This run uses the IHP SG13G2 PDK with a modified .lib file. The gates' delay, capacitance and power values were changed, so the results differ from those of the original IHP SG13G2. The other PDK files (.lef, .gds, wire RC) are unchanged.

===== config.mk =====
export PLATFORM = ihp-sg13g2
export DESIGN_NAME = fir_mac_sched
export DESIGN_NICKNAME = d
export VERILOG_FILES = /design/src/rtl/fir_mac_sched.sv
export SDC_FILE = /design/constraint.sdc
export NUM_CORES = 1
export LEC_CHECK = 0
export ABC_AREA = 1
export BUFFER_PORTS_ARGS = -buffer_cell sg13g2_buf_4
export CAP_MARGIN = 15
export CORE_ASPECT_RATIO = 1.25
export CORE_MARGIN = 25
export CORE_UTILIZATION = 59
export CTS_BUF_LIST = sg13g2_buf_8
export DETAILED_ROUTE_END_ITERATION = 6
export GPL_ROUTABILITY_DRIVEN = 0
export LIB_FILES = /design/modified/sg13g2_stdcell_typ_1p20V_25C.lib
export PLACE_DENSITY = 0.8
export SLEW_MARGIN = 30
export SYNTH_ARGS = -nofsm -noshare
export SYNTH_HDL_FRONTEND = slang
export SYNTH_SLANG_ARGS = --single-unit

===== constraint.sdc =====
create_clock -name clock -period 4.05 [get_ports clock]
set_input_delay 0.2025 -clock clock [delete_from_list [all_inputs] [get_ports clock]]
set_output_delay 0.2025 -clock clock [all_outputs]
set_load 0.02 [all_outputs]

===== src/rtl/fir_mac_sched.sv =====
// fir_mac_sched: runs a TAPS-tap FIR on one shared pipelined MAC.
// Each accepted sample is written into a circular delay line, then TAPS
// (coef, sample) pairs are issued one per cycle. A tag shift register tracks
// which MAC output slots carry real products; those are summed into acc and
// presented on a valid/ready output stream.
module fir_mac_sched #(
  parameter int TAPS    = 16,
  parameter int B_WIDTH = 12,
  parameter int COEFF_W = 16,
  parameter int C_WIDTH = 12,
  parameter int MAC_LAT = 4,
  parameter int ACC_W   = C_WIDTH + 1 + $clog2(TAPS)
) (
  input  logic                    clock,
  input  logic                    reset,
  input  logic                    coef_we,
  input  logic [$clog2(TAPS)-1:0] coef_addr,
  input  logic [COEFF_W-1:0]      coef_wdata,
  input  logic                    s_valid,
  output logic                    s_ready,
  input  logic [B_WIDTH-1:0]      s_data,
  output logic                    m_valid,
  input  logic                    m_ready,
  output logic [ACC_W-1:0]        m_data,
  output logic                    busy,
  output logic [COEFF_W-1:0]      mac_coeff,
  output logic [B_WIDTH-1:0]      mac_b,
  output logic [C_WIDTH-1:0]      mac_c,
  input  logic [C_WIDTH:0]        mac_p
);
  localparam int AW = $clog2(TAPS);
  localparam logic [1:0] S_IDLE  = 2'd0;
  localparam logic [1:0] S_ISSUE = 2'd1;
  localparam logic [1:0] S_DRAIN = 2'd2;
  localparam logic [1:0] S_OUT   = 2'd3;
  localparam logic [AW-1:0] K_LAST = AW'(TAPS - 1);
  // Tag pattern in the cycle the final product is on mac_p during DRAIN.
  localparam logic [MAC_LAT-1:0] TAG_LAST = MAC_LAT'(1) << (MAC_LAT - 1);

  logic [1:0]         state;
  logic [COEFF_W-1:0] coef [TAPS];
  logic [B_WIDTH-1:0] xbuf [TAPS];
  logic [AW-1:0]      wp, np, k, rd_idx;
  logic [MAC_LAT-1:0] tag;
  logic [ACC_W-1:0]   acc;
  logic [ACC_W-1:0]   p_ext;
  logic               accept;

  assign s_ready = reset && (state == S_IDLE);
  assign accept  = s_valid && s_ready;
  assign busy    = (state != S_IDLE);
  assign m_valid = (state == S_OUT);
  assign m_data  = acc;
  assign mac_c   = '0;
  assign p_ext   = {{(ACC_W-C_WIDTH-1){mac_p[C_WIDTH]}}, mac_p};

  // Oldest-ward tap index (np - k) mod TAPS; also correct for non-power-of-2 TAPS.
  assign rd_idx    = (np >= k) ? (np - k) : (np + AW'(TAPS) - k);
  assign mac_coeff = (state == S_ISSUE) ? coef[k] : '0;
  assign mac_b     = (state == S_ISSUE) ? xbuf[rd_idx] : '0;

  // Sequencer: accept -> issue TAPS taps -> wait for MAC pipe -> present result.
  always_ff @(posedge clock or negedge reset) begin
    if (!reset) begin
      state <= S_IDLE;
      wp    <= '0;
      np    <= '0;
      k     <= '0;
    end else begin
      case (state)
        S_IDLE: if (accept) begin
          np    <= wp;
          wp    <= (wp == K_LAST) ? '0 : wp + 1'b1;
          k     <= '0;
          state <= S_ISSUE;
        end
        S_ISSUE: begin
          k <= k + 1'b1;
          if (k == K_LAST) state <= S_DRAIN;
        end
        S_DRAIN: if (tag == TAG_LAST) state <= S_OUT;
        default: if (m_ready) state <= S_IDLE;
      endcase
    end
  end

  // Tag pipe mirrors MAC latency; only tagged slots are accumulated.
  always_ff @(posedge clock or negedge reset) begin
    if (!reset) begin
      tag <= '0;
      acc <= '0;
    end else begin
      tag <= (tag << 1) | MAC_LAT'(state == S_ISSUE);
      if (accept)              acc <= '0;
      else if (tag[MAC_LAT-1]) acc <= acc + p_ext;
    end
  end

  // Coefficient bank: writes land only while idle, otherwise dropped.
  always_ff @(posedge clock or negedge reset) begin
    if (!reset) begin
      for (int i = 0; i < TAPS; i++) coef[i] <= '0;
    end else if (coef_we && !busy) begin
      coef[coef_addr] <= coef_wdata;
    end
  end

  // Circular delay line: newest sample written at wp.
  always_ff @(posedge clock or negedge reset) begin
    if (!reset) begin
      for (int i = 0; i < TAPS; i++) xbuf[i] <= '0;
    end else if (accept) begin
      xbuf[wp] <= s_data;
    end
  end

endmodule


===== ihp-sg13g2_excerpts/config.mk =====
# Excerpt of ihp-sg13g2/config.mk
# A value set with ?= is a default, which the design's own settings replace.
export DONT_USE_CELLS += \
sg13g2_lgcp_1 \
sg13g2_sighold \
sg13g2_slgcp_1 \
sg13g2_dfrbp_2
export CORE_MARGIN ?= 17.5
export PLACE_DENSITY ?= 0.65
export MIN_ROUTING_LAYER    ?= Metal2
export MAX_ROUTING_LAYER    ?= Metal5

===== ihp-sg13g2_excerpts/tech.lef =====
# Excerpt of ihp-sg13g2/lef/sg13g2_tech.lef
LAYER Metal1
  TYPE ROUTING ;
  DIRECTION HORIZONTAL ;
  PITCH 0.42 ;
  WIDTH 0.16 ;
END Metal1
LAYER Metal2
  TYPE ROUTING ;
  DIRECTION VERTICAL ;
  PITCH 0.48 ;
  WIDTH 0.20 ;
END Metal2
LAYER Metal3
  TYPE ROUTING ;
  DIRECTION HORIZONTAL ;
  PITCH 0.42 ;
  WIDTH 0.20 ;
END Metal3
LAYER Metal4
  TYPE ROUTING ;
  DIRECTION VERTICAL ;
  PITCH 0.48 ;
  WIDTH 0.20 ;
END Metal4
LAYER Metal5
  TYPE ROUTING ;
  DIRECTION HORIZONTAL ;
  PITCH 0.42 ;
  WIDTH 0.20 ;
END Metal5
# Excerpt of ihp-sg13g2/lef/sg13g2_stdcell.lef
SITE CoreSite
  CLASS CORE ;
  SIZE 0.48 BY 3.78 ;
END CoreSite

===== ihp-sg13g2_excerpts/setRC.tcl =====
# Excerpt of ihp-sg13g2/setRC.tcl
# Resistance in kohm and capacitance in pF, per um of wire. Final timing uses extracted values instead.
set_layer_rc -layer Metal2 -resistance 2.53519E-03 -capacitance 1.69121E-04
set_layer_rc -layer Metal3 -resistance 1.54329E-03 -capacitance 1.82832E-04
set_layer_rc -layer Metal4 -resistance 6.31424E-04 -capacitance 1.66454E-04
set_layer_rc -layer Metal5 -resistance 6.84051E-04 -capacitance 8.57431E-05
set_wire_rc -signal -resistance 2.07259E-03 -capacitance 1.73072E-04
set_wire_rc -clock -resistance 2.48603E-03 -capacitance 1.44812E-04

===== ihp-sg13g2_excerpts/modified/cells.lib =====
/* Modified .lib (not the original IHP SG13G2 values) */
/* Excerpt of the modified library that the flow read. It holds, for a selection of cell families,
   the type with the most total area after synthesis of run 1. It also covers part of the worst
   setup path after layout of run 1. Some of that path's arcs have their delay table, with only the
   index points near the path's slews and loads. Where several tables fit an arc's edges, the
   slowest sets its delay; tables that set no delay on this path are left out. Further tables are
   examples, with their first few index points only. Other cells, attributes and tables are omitted.
   */
/* /design/modified/sg13g2_stdcell_typ_1p20V_25C.lib (modified) */
library (sg13g2_stdcell_typ_1p20V_25C) {
  delay_model : table_lookup;
  capacitive_load_unit (1,pf);
  leakage_power_unit : "1pW";
  time_unit : "1ns";
  voltage_unit : "1V";
  input_threshold_pct_fall : 50;
  input_threshold_pct_rise : 50;
  nom_voltage : 1.2;
  output_threshold_pct_fall : 50;
  output_threshold_pct_rise : 50;
  slew_lower_threshold_pct_fall : 20;
  slew_lower_threshold_pct_rise : 20;
  slew_upper_threshold_pct_fall : 80;
  slew_upper_threshold_pct_rise : 80;
  power_lut_template (POWER_7x7ds1) {
    variable_1 : input_transition_time;
    variable_2 : total_output_net_capacitance;
  }
  lu_table_template (TIMING_DELAY_7x7ds1) {
    variable_1 : input_net_transition;
    variable_2 : total_output_net_capacitance;
  }
  power_lut_template (passive_POWER_7x1ds1) {
    variable_1 : input_transition_time;
  }
  cell (sg13g2_a21o_1) {
    area : 12.7008;
    cell_leakage_power : 315.009;
    pin (X) {
      direction : "output";
      function : "((A1*A2)+B1)";
      timing () {
        related_pin : "A1";
        timing_sense : positive_unate;
        timing_type : combinational;
        cell_rise (TIMING_DELAY_7x7ds1) {
          index_1 ("0.0186, 0.0966, 0.174");
          index_2 ("0.001, 0.0234, 0.039");
          values ( \
            "0.0936917, 0.175694, 0.226749", \
            "0.135306, 0.217452, 0.268483", \
            "0.164798, 0.248247, 0.299317" \
          );
        }
      }
    }
    pin (A1) {
      direction : "input";
      capacitance : 0.00250017;
    }
    pin (A2) {
      direction : "input";
      capacitance : 0.00258275;
    }
    pin (B1) {
      direction : "input";
      capacitance : 0.0024211;
    }
  }
  cell (sg13g2_buf_1) {
    area : 7.2576;
    cell_leakage_power : 113.627;
    pin (X) {
      direction : "output";
      function : "A";
    }
    pin (A) {
      direction : "input";
      capacitance : 0.00237656;
    }
  }
  cell (sg13g2_buf_2) {
    area : 9.072;
    pin (X) {
      direction : "output";
      function : "A";
      timing () {
        related_pin : "A";
        timing_sense : positive_unate;
        timing_type : combinational;
        cell_rise (TIMING_DELAY_7x7ds1) {
          index_1 ("0.3294, 0.6408");
          index_2 ("0.0468, 0.078");
          values ( \
            "0.238906, 0.2837", \
            "0.299259, 0.343583" \
          );
        }
      }
    }
    pin (A) {
      direction : "input";
      capacitance : 0.00275022;
    }
  }
  cell (sg13g2_dfrbpq_1) {
    area : 48.9888;
    cell_leakage_power : 786.195;
    pin (Q) {
      direction : "output";
      function : "IQ";
      timing () {
        related_pin : "CLK";
        timing_sense : non_unate;
        timing_type : rising_edge;
        cell_rise (TIMING_DELAY_7x7ds1) {
          index_1 ("0.0186, 0.0966");
          index_2 ("0.0234, 0.039");
          values ( \
            "0.299101, 0.357577", \
            "0.350598, 0.409231" \
          );
        }
      }
    }
    pin (CLK) {
      direction : "input";
      capacitance : 0.0026035;
      internal_power () {
        rise_power (passive_POWER_7x1ds1) {
          index_1 ("0.0186, 0.0966");
          values ( \
            "0.00938978, 0.00906142" \
          );
        }
      }
    }
    pin (D) {
      direction : "input";
      capacitance : 0.00133444;
    }
    pin (RESET_B) {
      direction : "input";
      capacitance : 0.00478146;
    }
    ff (IQ,IQN) {
      clear : "RESET_B'";
      clocked_on : "CLK";
      next_state : "D";
    }
  }
  cell (sg13g2_inv_1) {
    area : 5.4432;
    cell_leakage_power : 98.915;
    pin (Y) {
      direction : "output";
      function : "!(A)";
      timing () {
        related_pin : "A";
        timing_sense : negative_unate;
        timing_type : combinational;
        cell_fall (TIMING_DELAY_7x7ds1) {
          index_1 ("0.0186, 0.0966, 0.174");
          index_2 ("0.001, 0.0234");
          values ( \
            "0.0246559, 0.0894638", \
            "0.0492084, 0.146134", \
            "0.0625044, 0.18835" \
          );
        }
      }
    }
    pin (A) {
      direction : "input";
      capacitance : 0.00206456;
    }
  }
  cell (sg13g2_mux2_1) {
    area : 18.144;
    cell_leakage_power : 386.752;
    pin (X) {
      direction : "output";
      function : "(!S*A0)+(S*A1)";
      timing () {
        related_pin : "S";
        timing_sense : negative_unate;
        timing_type : combinational;
        when : "(A0 * !A1)";
        cell_fall (TIMING_DELAY_7x7ds1) {
          index_1 ("0.174, 0.3294");
          index_2 ("0.001, 0.0234");
          values ( \
            "0.23965, 0.32135", \
            "0.27749, 0.359306" \
          );
        }
      }
    }
    pin (A0) {
      direction : "input";
      capacitance : 0.00244688;
    }
    pin (A1) {
      direction : "input";
      capacitance : 0.00253846;
    }
    pin (S) {
      direction : "input";
      capacitance : 0.00444427;
    }
  }
  cell (sg13g2_nand2_1) {
    area : 7.2576;
    cell_leakage_power : 151.117;
    pin (Y) {
      direction : "output";
      function : "!(A*B)";
      internal_power () {
        related_pin : "B";
        rise_power (POWER_7x7ds1) {
          index_1 ("0.0186, 0.0966, 0.174");
          index_2 ("0.001, 0.0234, 0.039");
          values ( \
            "0.00216751, 0.00233145, 0.00230402", \
            "0.001998, 0.00218019, 0.00218596", \
            "0.00212727, 0.00211166, 0.0021529" \
          );
        }
      }
    }
    pin (A) {
      direction : "input";
      capacitance : 0.00216445;
    }
    pin (B) {
      direction : "input";
      capacitance : 0.00223359;
    }
  }
  cell (sg13g2_nand3_1) {
    area : 9.072;
    pin (Y) {
      direction : "output";
      function : "!(A*B*C)";
      timing () {
        related_pin : "C";
        timing_sense : negative_unate;
        timing_type : combinational;
        cell_fall (TIMING_DELAY_7x7ds1) {
          index_1 ("0.0186, 0.0966, 0.174");
          index_2 ("0.001, 0.0234");
          values ( \
            "0.052579, 0.177112", \
            "0.0762615, 0.205862", \
            "0.0918979, 0.230168" \
          );
        }
      }
    }
    pin (A) {
      direction : "input";
      capacitance : 0.00215983;
    }
    pin (B) {
      direction : "input";
      capacitance : 0.00225712;
    }
    pin (C) {
      direction : "input";
      capacitance : 0.00223438;
    }
  }
  cell (sg13g2_o21ai_1) {
    area : 9.072;
    cell_leakage_power : 138.038;
    pin (Y) {
      direction : "output";
      function : "!((A1+A2)*B1)";
      timing () {
        related_pin : "A1";
        timing_sense : negative_unate;
        timing_type : combinational;
        cell_rise (TIMING_DELAY_7x7ds1) {
          index_1 ("0.0186, 0.0966");
          index_2 ("0.001, 0.0234, 0.039");
          values ( \
            "0.0802098, 0.268352, 0.397181", \
            "0.114418, 0.307238, 0.436406" \
          );
        }
      }
      internal_power () {
        related_pin : "B1";
        rise_power (POWER_7x7ds1) {
          index_1 ("0.0186, 0.0966");
          index_2 ("0.001, 0.0234, 0.039");
          values ( \
            "0.00182971, 0.00238457, 0.00237633", \
            "0.00166401, 0.00212956, 0.00217166" \
          );
        }
      }
    }
    pin (A1) {
      direction : "input";
      capacitance : 0.0023938;
    }
    pin (A2) {
      direction : "input";
      capacitance : 0.00237183;
    }
    pin (B1) {
      direction : "input";
      capacitance : 0.00227884;
    }
  }
  cell (sg13g2_or2_1) {
    area : 9.072;
    cell_leakage_power : 183.832;
    pin (X) {
      direction : "output";
      function : "(A+B)";
      timing () {
        related_pin : "A";
        timing_sense : positive_unate;
        timing_type : combinational;
        cell_rise (TIMING_DELAY_7x7ds1) {
          index_1 ("0.0186, 0.0966");
          index_2 ("0.001, 0.0234, 0.039");
          values ( \
            "0.072713, 0.15782, 0.213848", \
            "0.120654, 0.206436, 0.262533" \
          );
        }
      }
    }
    pin (A) {
      direction : "input";
      capacitance : 0.00214781;
    }
    pin (B) {
      direction : "input";
      capacitance : 0.00199849;
    }
  }
  cell (sg13g2_tielo) {
    area : 7.2576;
    cell_leakage_power : 91.9783;
    pin (L_LO) {
      direction : "output";
      function : "0";
    }
  }
  cell (sg13g2_xnor2_1) {
    area : 14.5152;
    pin (Y) {
      direction : "output";
      function : "!(A^B)";
      timing () {
        related_pin : "A";
        timing_sense : non_unate;
        timing_type : combinational;
        cell_rise (TIMING_DELAY_7x7ds1) {
          index_1 ("0.0186, 0.0966, 0.174");
          index_2 ("0.001, 0.0234");
          values ( \
            "0.069083, 0.236747", \
            "0.104061, 0.2776", \
            "0.12579, 0.312886" \
          );
        }
      }
    }
    pin (A) {
      direction : "input";
      capacitance : 0.00567801;
    }
    pin (B) {
      direction : "input";
      capacitance : 0.00513919;
    }
  }
  cell (sg13g2_xor2_1) {
    area : 14.5152;
    cell_leakage_power : 295.707;
    pin (X) {
      direction : "output";
      function : "(A^B)";
    }
    pin (A) {
      direction : "input";
      capacitance : 0.00580272;
    }
    pin (B) {
      direction : "input";
      capacitance : 0.00518697;
    }
  }
}

Results with the modified .lib:
; After elaboration in Yosys (flattened, before gate mapping)
; Index checks and enable logic that the tools add are counted.
[word_totals]
regBits = 483
input_bits = 50
[classes]
n_addsub = 4
magnitude_cmp = 6
eq_ne = 9
n_mux = 24
bitwise_logic = 5
reduce_logical = 14
[ops]
columns = op, count
row1 = $bwmux W256, 1
row2 = $bwmux W192, 1
row3 = $bmux W16 S4, 1
row4 = $demux W16 S4, 1
row5 = $mux W16, 4
row6 = $bmux W12 S4, 1
row7 = $demux W12 S4, 1
row8 = $mux W12, 4
row9 = $mux W17, 2
row10 = $ge A5 B5 Y1 const B, 4
row11 = $not A4 Y5, 4
row12 = $add A17 B17 Y17, 1
row13 = $eq A4 B4 Y1 const B, 3
row14 = $lt A5 B1 Y1 const B, 2
row15 = $add A4 B1 Y4 const B, 2
row16 = $mux W2, 4
row17 = $mux W4, 2
row18 = $pmux W4 S2, 1
row19 = $pmux W2 S3, 1
row20 = $reduce_bool A2 Y1, 3
row21 = $logic_and A1 B1 Y1, 5
row22 = $eq A2 B2 Y1 const B, 2
row23 = $ne A2 B2 Y1 const B, 2
row24 = $or A4 B1 Y4, 1
row25 = 8 further kinds, 9

; Depth between registers and ports, before layout
; Gate-level depths: netlist of run 1.
[logic_depth]
ltp_word = 6
ltp_mapped = 29

; Worst setup path after synthesis of run 1
; No wires, ideal clock.
[synth_path]
path_type = register -> register
startpoint = register acc[2] (netlist: m_data[2])
endpoint = register acc[15] (netlist: m_data[15])
t_arrival_ns = 1.599
t_required_ns = 3.892
setup_slack_ns = 2.292
path_stages_with_launch = 26
path_buffers = 1
synth_period_minus_slack_ns = 1.758
path_cell_list = dfrbpq_1 -> xor2_1 -> nand2_2 -> nand2_2 -> nand2_2 -> nand2_2 -> nand2_2 -> nand2_2 -> nand2_2 -> nand3_1 -> buf_2 -> nand3_1 -> nand2_2 -> nand3_1 -> nand2_2 -> nand2_2 -> o21ai_1 -> nand2_2 -> inv_2 -> nand2_2 -> inv_4 -> nand2_2 -> nand2_1 -> nand2_2 -> nand3_1 -> nand2_2
[synth_between]
elab_chain_len = 3
[synth_rtl]
columns = element, line
row1 = start: declaration, 45  ; logic [ACC_W-1:0] acc;
row2 = start signal: assignment, 95  ; else if (tag[MAC_LAT-1]) acc <= acc + p_ext;
row3 = $add A17 B17 Y17, 95
row4 = $mux W17, 95
row5 = $mux W17, 94  ; if (accept) acc <= '0;
; No other way between the ends. The select of a mux whose other input is x is not followed.
; A chain may end at the register's enable or synchronous reset.

; Worst setup path after layout of run 1
[layout_path]
startpoint = register k[1]
endpoint = output port mac_b[10]
[layout_between]
elab_chain_len = 6
[layout_rtl]
columns = element, line
row1 = start: declaration, 43  ; logic [AW-1:0] wp, np, k, rd_idx;
row2 = start signal: assignment, 78  ; k <= k + 1'b1;
row3 = $sub A4 B4 Y4, 58  ; assign rd_idx = (np >= k) ? (np - k) : (np + AW'(TAPS) - k);
row4 = $not A4 Y5 (implied by the code), 60  ; assign mac_b = (state == S_ISSUE) ? xbuf[rd_idx] : '0;
row5 = $bmux W12 S4, 60
row6 = $mux W12 (implied by the code) (2 in a row), 60
row7 = $mux W12, 60
row8 = end: declaration, 27  ; output logic [B_WIDTH-1:0] mac_b,
; No other way between the ends. The select of a mux whose other input is x is not followed.

; Use of the excerpt's cells after synthesis of run 1
[synth_cell_usage]
columns = cell_type, count, total_area_um2
row1 = dfrbpq_1, 483, 23661.6
row2 = o21ai_1, 516, 4681.2
row3 = nand2_1, 636, 4615.8
row4 = mux2_1, 144, 2612.7
row5 = nand3_1, 286, 2594.6
row6 = buf_1, 210, 1524.1
row7 = inv_1, 138, 751.2
row8 = buf_2, 34, 308.4
row9 = a21o_1, 18, 228.6
row10 = xor2_1, 13, 188.7
row11 = xnor2_1, 8, 116.1
row12 = or2_1, 6, 54.4
row13 = tielo, 1, 7.3
row14 = other types (10), 226, 2106.4
row15 = total, 2719, 43451.2

; Worst setup path after layout of run 1, arc by arc
; Extracted parasitics: loads include the wires, and delays are computed at the effective capacitance, not at the whole load.
[layout_path_start]
path_type = register -> output
launch_clock_arrival_ns = 0.3559
[layout_arcs]
columns = cell_type, pins, edges, input_wire_delay_ns, input_slew_ns, fanout, output_load_pF, cell_delay_ns, t_out_ns
row1 = dfrbpq_1, CLK->Q, rise->rise, 0.0000, 0.0330, 6, 0.0288, 0.3287, 0.6846
row2 = xnor2_1, A->Y, rise->rise, 0.0004, 0.1654, 2, 0.0093, 0.1919, 0.8770
row3 = xnor2_1, B->Y, rise->rise, 0.0001, 0.1445, 7, 0.0431, 0.4466, 1.3237
row4 = buf_2, A->X, rise->rise, 0.0013, 0.4766, 8, 0.0488, 0.2695, 1.5945
row5 = buf_1, A->X, rise->rise, 0.0017, 0.1157, 5, 0.0278, 0.1734, 1.7696
row6 = buf_1, A->X, rise->rise, 0.0004, 0.1246, 8, 0.0465, 0.2297, 1.9998
row7 = mux2_1, S->X, rise->fall, 0.0010, 0.2019, 1, 0.0049, 0.2606, 2.2614
row8 = nand2_1, A->Y, fall->rise, 0.0000, 0.0498, 1, 0.0050, 0.0405, 2.3020
row9 = nand3_1, C->Y, rise->fall, 0.0001, 0.0819, 1, 0.0043, 0.0908, 2.3928
row10 = nand3_1, A->Y, fall->rise, 0.0000, 0.0781, 1, 0.0029, 0.0464, 2.4392
row11 = inv_1, A->Y, rise->fall, 0.0000, 0.0465, 1, 0.0085, 0.0590, 2.4982
row12 = buf_4, A->X, fall->fall, 0.0001, 0.0452, 1, 0.0231, 0.0941, 2.5924
[layout_path_end]
t_arrival_ns = 2.5928
t_required_ns = 3.8475
setup_slack_ns = 1.2548

Results with the modified .lib:
==> flow_metrics.tcl, run 1 <==
set metrics [dict create \
    cap_violations 0 \
    synth_comb_area_leader "simple AND/OR/NAND/NOR gates" \
    cts_tree "done" \
    power_mw 16.1 \
    yosysUniqueCellTypes 23 \
    p_clk_share_pct 17.0 \
    drc_errors 0 \
    worstSetupPathType "reg -> out" \
    synthMuxAreaShare_pct 6.01 \
    clk_latency_ns 0.37 \
    synth_flop_cell "dfrbpq_1" \
    period_needed_ns 2.80 \
    grt_max_degree 17 \
    io_buffer_count 97 \
    power.share.sequential_pct 49.0 \
    outcome "complete, but fails checks" \
    die_w_um 293 \
    dpl_cell_area_mm2 0.0457 \
    cts-root-buf "buf_8" \
    cts_htree_levels 4 \
    p_switching_mw 4.36 \
    areaGrowthSynthToFinish_pct 9.68 \
    seq_area_frac_synth_pct 54.5 \
    finalHoldViolCount 0 \
    core_mm2 0.0722 \
    numCtsBuffers 78 \
    p_per_area_mw_per_mm2 339 \
    r2r_start "state[1]" \
    synthCells 2719 \
    fin_skew_ns 0.0137 \
    ctsHoldBuffers 0 \
    num-nets-final 3076 \
    end_kind "output port" \
    io_pins 110 \
    track_usage_pct 10.7 \
    vias_per_cell 6.58 \
    drtPass1Iterations 5 \
    r2r_setup_slack_ns 1.48 \
    initial_utilization_pct 60.1 \
    grt_pass1_wl_um 133000 \
    vias 19928 \
    p_comb_share_pct 34.0 \
    fmax_mhz 358 \
    final_common_cell "nand2_1" \
    grt_pass1_vias 19432 \
    p_int_mw 11.8 \
    setup_viol 0 \
    postSynthAreaPerCell_um2 16.0 \
    worstPathRequired_ns 3.85 \
    stdcell_area_mm2 0.0477 \
    n_antenna_cell 0 \
    yosys.area_share.simple_pct 21.3 \
    peakVddDrop_uv 10700 \
    antenna_left 0 \
    die_h_um 353 \
    drv_fanout 1 \
    clockBufferDepth 3 \
    synth.area.top_cells "dfrbpq_1, o21ai_1, nand2_1, mux2_1, nand3_1" \
    synth_top_cell_area_share_pct 54.5 \
    tightest_slew_ns 0.543 \
    num_tap_cells 0 \
    cp.arrival_ns 2.59 \
    hold_path_startpoint "s_data[8]" \
    rsz0062_at_grt "false" \
    pre_cts_slack_ns 1.52 \
    postCtsResizedCells 0 \
    clkTransAtPathRegs_ns 0.03 \
    drt-total-wl_um 86000 \
    dpl.hpwl_um 66200 \
    drt_iter0_markers 1287 \
    p_leak_nw 2810 \
    drive_gt1_share_pct 6.77 \
    swShare_pct 27.0 \
    final_cell_mix "nand2_1, o21ai_1, dfrbpq_1" \
    maxSlewHeadroom_pct 78.3 \
    crit_path_start_kind "register" \
    postCtsSetupBuffers 0 \
    antenna_found_initial 0 \
    clock_sinks 483 \
    synth-compound-area-share_pct 11.4 \
    yosys_warnings 1 \
    path_max_fanout 8 \
    synth_xor_area_share_pct 0.702 \
    post-route-worst-setup-slack_ns 1.25 \
    synth_area_mm2 0.0435 \
    grt_overflow_total 0 \
    finalCritPeriodShare_pct 69.0 \
    num_rows 79 \
    ys_seq_elements 483 \
    synth_area_leader_cell "dfrbpq_1" \
    failed_checks "fanout limit" \
    startpoint "k[1]" \
    finalSetupTns_ns 0 \
    drv_slew 0 \
    wl_per_cell_um 28.4 \
    die_area_mm2 0.103 \
    hp-class "in -> reg" \
]
critical path, stage by stage, from the launching register on:
cell,delay (ns)
dfrbpq_1,0.33
xnor2_1,0.19
xnor2_1,0.45
buf_2,0.27
buf_1,0.17
buf_1,0.23
mux2_1,0.26
nand2_1,0.04
nand3_1,0.09
nand3_1,0.05
inv_1,0.06
buf_4,0.09
cell families after synthesis:
logic type,Yosys count
simple gates,1141
compound gates,540
flops,483
buf+inv,389
mux,144
xor+xnor,21
other cells,1
power groups by stage:
stage               sequential, mW  clock (mW)  combinational [mW]
global route                  8.01        2.93                6.00
global placement              7.90           0                5.27
detailed placement            7.95           0                5.43
CTS                           7.90        2.76                5.47
finish                        7.91        2.75                5.48
floorplan                     7.78           0                3.84
synthesized netlist by cell type, types with 13 or more instances:
library cell  number
dfrbpq_1         483
nand3_1          286
nand2_2           19
o21ai_1          516
buf_2             34
mux2_1           144
xor2_1            13
a21o_1            18
nand2b_1         191
nand2_1          636
inv_1            138
buf_1            210
layer usage:
layer	track usage, %	wire [µm]
Metal5	0	0
Metal4	0.176	4170
Metal3	15.7	35400
Metal2	28.1	46400
through the flow:
stage               hold WS (ns)  cells  utilization, %
finish                    0.0564   3028            66.0
global route              0.0117   3028            66.0
CTS                       0.0143   3028            66.0
detailed placement         0.271   2946            63.3
global placement           0.271   2946            63.3
floorplan                  0.260   2730               -
area by class of cell:
cell class,instances,area [µm²]
flip-flops and latches,483,23700
inverters,144,798
repair buffers,461,4050
multi-input cells,1846,17100
clock inverters,1,18.1
clock buffers,81,1910
fillers,3447,24600
tie cells,12,87.1
sequential cells by signal (all words and copies together), names as in the netlist:
register  cells
coef        256
xbuf        192
m_data       17
k             4
np            4
tag           4
wp            4
state         2
path summary, 6_finish.rpt:
path                        endpoint  depth (start not counted)
setup reg to reg           xbuf[181]                         14
max in group asynchronous  coef[193]                          8
min in group asynchronous  xbuf[129]                          2
setup / recovery           mac_b[10]                         11
hold / removal               xbuf[8]                          3
hold reg to reg               tag[2]                          0
No activity file was read; power rests on OpenSTA's default activity.
==> inputs of run 2 (changes only) <==
==> constraint.sdc (replaced) <==
create_clock -name clock -period 2.75 [get_ports clock]
set_input_delay 0.1375 -clock clock [delete_from_list [all_inputs] [get_ports clock]]
set_output_delay 0.1375 -clock clock [all_outputs]
set_load 0.02 [all_outputs]
Results with the modified .lib:
==> flow_metrics.tcl, run 2 (synthesis gave the netlist of run 1 again) <==
set metrics [dict create \
    outcome "complete, but fails checks" \
    failed_checks "fanout limit" \
    grt_pass1_wl_um 137000 \
    io_pins 110 \
    wl_per_cell_um 28.7 \
    fmax_mhz 394 \
    core_mm2 0.0722 \
    grt.busiest_layer "Metal2" \
    p_per_area_mw_per_mm2 500 \
    initial_utilization_pct 60.1 \
    period_needed_ns 2.54 \
    setup_viol 0 \
    die_h_um 353 \
    vias 20263 \
    drc_errors 0 \
    finalHoldViolCount 0 \
    cp.arrival_ns 2.40 \
    fin_util_pct 66.2 \
    final_common_cell "nand2_1" \
    r2r_start "state[1]" \
    final_cell_mix "nand2_1, o21ai_1, dfrbpq_1" \
    n_antenna_cell 0 \
    num-nets-final 3095 \
    fin_skew_ns 0.0146 \
    maxSlewHeadroom_pct 83.2 \
    regMostFlops "coef" \
    num_tap_cells 0 \
    crit_path_start_kind "register" \
    grtUsagemetal3_pct 16.5 \
    drv_fanout 1 \
    hp-class "in -> reg" \
    cts_tree "done" \
    worstSetupPathType "reg -> out" \
    use_metal4_pct 0.336 \
    rsz0062_at_grt "false" \
    finalSetupTns_ns 0 \
    grt_overflow_total 0 \
    hold_path_startpoint "coef_wdata[12]" \
    r2r_setup_slack_ns 0.68 \
    clock_sinks 483 \
    rr_worst_depth 11 \
    pre_cts_slack_ns 0.450 \
    largest_register_ff_count 256 \
    areaGrowthSynthToFinish_pct 10.1 \
    path_max_fanout 8 \
    clkTransAtPathRegs_ns 0.04 \
    grt_pass1_vias 19964 \
    drtPass1Iterations 5 \
    die_area_mm2 0.103 \
    drv_slew 0 \
    rr_endpoint "coef[40]" \
    cts-root-buf "buf_8" \
    numCtsBuffers 78 \
    end_kind "output port" \
    grt_max_degree 17 \
    hold_depth 3 \
    antenna_found_initial 0 \
    io_buffer_count 97 \
    clk_latency_ns 0.37 \
    post-route-worst-setup-slack_ns 0.211 \
    tightest_slew_ns 0.421 \
    num_rows 79 \
    dpl.hpwl_um 66700 \
    antenna_left 0 \
    cts_htree_levels 4 \
    track_usage_pct 10.9 \
    cap_violations 0 \
    die_w_um 293 \
    drt_iter0_markers 1342 \
    finalCritPeriodShare_pct 92.3 \
    p_leak_nw 2770 \
    whs_endpoint "coef[28]" \
    grtUsagemetal2_pct 28.0 \
    worstPathRequired_ns 2.61 \
    drive_gt1_share_pct 6.96 \
    drt-total-wl_um 87500 \
    clockBufferDepth 3 \
    peakVddDrop_uv 16600 \
    vias_per_cell 6.65 \
]
-- run 2: cell types whose count changed in the layout (fill, tap and decap cells not counted) --
cell / change
buf_1: +8
dlygate4sd3_1: +5
buf_2: +6
inv_2: +1
inv_1: -1
-- run 2: worst max-delay path: stages (launching register included) --
cell and delay, ns:
dfrbpq_1 0.29, inv_1 0.20, nand2_1 0.08, nand2_1 0.17, buf_1 0.24, buf_1 0.27, mux2_1 0.32, mux2_1 0.18
nand2_1 0.04, nand3_1 0.07, nand3_1 0.04, inv_1 0.06, buf_4 0.09
-- run 2: metal layers --
| layer | up-vias | share of wire (%) | wire length, µm |
|---|---|---|---|
| Metal4 | 8 | 5.3 | 4600 |
| Metal5 | - | 0.023 | 20 |
| Metal1 | 9959 | - | - |
| Metal3 | 699 | 42 | 36900 |
| Metal2 | 9597 | 53 | 46000 |
-- run 2: report_power, final --
part | switching, mW | internal (mW)
Clock | 1.72 | 2.34
Sequential | 0.745 | 10.9
Combinational | 4.06 | 4.16
-- run 2: per-stage QoR --
stage / instances / total power, mW / hold WS, ns / instance area [µm²]
floorplan: 2730 / 17.1 / 0.260 / 43500
global placement: 2958 / 19.5 / 0.269 / 45800
detailed placement: 2958 / 19.8 / 0.273 / 45800
CTS: 3044 / 23.9 / 0.000999 / 47800
global route: 3047 / 25.1 / 0.00319 / 47900
finish: 3047 / 23.9 / 0.0313 / 47900
-- run 2: how the worst max path moves through the flow --
stage	from	endpoint	slack (ns)	cells after the start
after floorplan	m_data[2]	m_data[15]	0.99	25
after global placement	k[1]	mac_b[8]	0.58	10
after detailed placement	k[1]	mac_b[8]	0.45	10
after CTS	k[1]	mac_b[8]	0.03	10
after global routing	k[0]	mac_b[0]	0.04	12
final	k[0]	mac_b[1]	0.21	12
-- run 2: final cells by class --
| type | count | area, µm² |
|---|---|---|
| inverter | 144 | 800 |
| clock buffer | 81 | 1910 |
| tie | 12 | 87.1 |
| fill | 3496 | 24400 |
| multi-input combinational | 1846 | 17100 |
| sequential | 483 | 23700 |
| timing repair buffer | 480 | 4250 |
| clock inverter | 1 | 18.1 |
-- run 2: what timing repair did --
action / in CTS / in global routing
setup buffers: 0 / 2
endpoints found under the setup margin: 0 / 10
hold buffers: 4 / 1
endpoints found under the hold margin: 7 / 3
resized for setup: 0 / 2
==> inputs of run 3 (changes only) <==
--- a/config.mk
+++ b/config.mk
@@ -16,7 +16,8 @@
 export GPL_ROUTABILITY_DRIVEN = 0
 export LIB_FILES = /design/modified/sg13g2_stdcell_typ_1p20V_25C.lib
 export PLACE_DENSITY = 0.8
-export SLEW_MARGIN = 30
+export RECOVER_POWER = 100
+export SLEW_MARGIN = 20
 export SYNTH_ARGS = -nofsm -noshare
 export SYNTH_HDL_FRONTEND = slang
 export SYNTH_SLANG_ARGS = --single-unit
Results with the modified .lib:
==> flow_metrics.tcl, run 3 (synthesis gave the netlist of run 1 again) <==
set metrics [dict create \
    p_clk_share_pct 17.1 \
    cts-root-buf "buf_8" \
    finalSetupTns_ns 0 \
    num-nets-final 3095 \
    clock_sinks 483 \
    maxSlewHeadroom_pct 83.6 \
    drc_errors 0 \
    vias 20279 \
    cts_tree "done" \
    p_int_mw 17.2 \
    core_mm2 0.0722 \
    r2r_start "state[1]" \
    swShare_pct 27.4 \
    drt_iter0_markers 1329 \
    die_w_um 293 \
    wl_per_cell_um 28.7 \
    antenna_left 0 \
    track_usage_pct 10.9 \
    end_kind "output port" \
    fin_skew_ns 0.0149 \
    tightest_slew_ns 0.411 \
    finalHoldViolCount 0 \
    antenna_found_initial 0 \
    grt_pass1_vias 19964 \
    fmax_mhz 394 \
    worstSetupPathType "reg -> out" \
    hold_path_startpoint "coef_wdata[12]" \
    hold_depth 3 \
    clk_latency_ns 0.37 \
    path_max_fanout 8 \
    drv_slew 0 \
    p_leak_nw 2790 \
    fin_util_pct 65.8 \
    io_buffer_count 97 \
    power.share.sequential_pct 49.2 \
    startpoint "k[0]" \
    areaGrowthSynthToFinish_pct 9.35 \
    regMostFlops "coef" \
    initial_utilization_pct 60.1 \
    slowest_delay_ns 0.29 \
    clkTransAtPathRegs_ns 0.03 \
    failed_checks "fanout limit" \
    wl_metal2_um 45400 \
    fin_cells 3047 \
    period_needed_ns 2.54 \
    drtPass1Iterations 5 \
    rsz0062_at_grt "false" \
    peakVddDrop_uv 16500 \
    numCtsBuffers 78 \
    hp-class "in -> reg" \
    setup_viol 0 \
    route.metal3.wl_um 36800 \
    die_area_mm2 0.103 \
    finalCritPeriodShare_pct 92.3 \
    die_h_um 353 \
    p_switching_mw 6.49 \
    final_cell_mix "nand2_1, o21ai_1, dfrbpq_1" \
    largest_register_ff_count 256 \
    cts_htree_levels 4 \
    grt_overflow_total 0 \
    worstPathRequired_ns 2.61 \
    cap_violations 0 \
    vias_per_cell 6.66 \
    grt_max_degree 17 \
    crit_path_start_kind "register" \
    cp.arrival_ns 2.40 \
    drv_fanout 1 \
    route.metal4.wl_um 5130 \
    drive_gt1_share_pct 5.25 \
    io_pins 110 \
    rr_worst_depth 13 \
    num_tap_cells 0 \
    clockBufferDepth 3 \
    post-place-cells 2958 \
    n_antenna_cell 0 \
    cp_slowest_cell "dfrbpq_1" \
    p_per_area_mw_per_mm2 498 \
    final_common_cell "nand2_1" \
    dpl.hpwl_um 66700 \
    outcome "complete, but fails checks" \
    num_rows 79 \
    p_comb_share_pct 33.7 \
    crit_chain "inv_1 -> nand2_1 -> nand2_1 -> buf_1 -> buf_1 -> mux2_1 -> mux2_1 -> nand2_1 -> nand3_1 -> nand3_1 -> inv_1 -> buf_1" \
    grt_pass1_wl_um 137000 \
    drt-total-wl_um 87400 \
]
==> run 3: final cells by class <==
type,instances,area [µm²]
Clock inverter,1,18.1
Tie cell,12,87.1
Sequential cell,483,23700
Inverter,144,795
Fill cell,3535,24700
Multi-Input combinational cell,1846,17100
Timing Repair Buffer,480,3930
Clock buffer,81,1910
==> run 3: metrics by stage <==
stage                     power, mW  hold slack, ns  area (µm²)  worst slack, ns
final                          23.7          0.0317       47500            0.212
after global routing           24.9         0.00319       47500           0.0210
after CTS                      23.9        0.000999       47800           0.0327
after detailed placement       19.8           0.273       45800            0.450
after global placement         19.5           0.269       45800            0.585
after floorplan                17.1           0.260       43500            0.992
==> run 3: repair_timing <==
item	in CTS	in global routing
endpoints found under the setup margin	0	10
hold endpoints to repair	7	3
setup buffers	0	2
gates resized for setup	0	2
hold buffers	4	1
==> run 3: final timing paths <==
| check | end | slack, ns |
|---|---|---|
| max | mac_b[8] | 0.21 |
| min | coef[28] | 0.03 |
| max reg2reg | xbuf[85] | 0.62 |
| min reg2reg | tag[3] | 0.28 |
| max in group asynchronous | coef[230] | 0.80 |
| min in group asynchronous | xbuf[10] | 0.31 |
==> run 3: power groups by stage <==
stage | sequential (mW) | combinational (mW) | clock (mW)
after global placement | 11.6 | 7.86 | 0
after CTS | 11.6 | 8.15 | 4.06
after floorplan | 11.5 | 5.65 | 0
after global routing | 11.8 | 8.73 | 4.32
after detailed placement | 11.7 | 8.09 | 0
final | 11.6 | 7.97 | 4.06
==> run 3: critical path: cells and delay by family (launching register included) <==
kind	cells	cell delay [ns]
flops	1	0.29
buf+inv	5	0.87
mux	2	0.40
simple gates	5	0.48
==> run 3: routing by layer <==
metal / GRT usage [%] / vias to the layer above / part of all wire (%)
Metal5: 0 / - / 0.019
Metal4: 0.336 / 8 / 5.9
Metal3: 16.5 / 739 / 42
Metal2: 28.0 / 9579 / 52
Metal1: - / 9953 / -
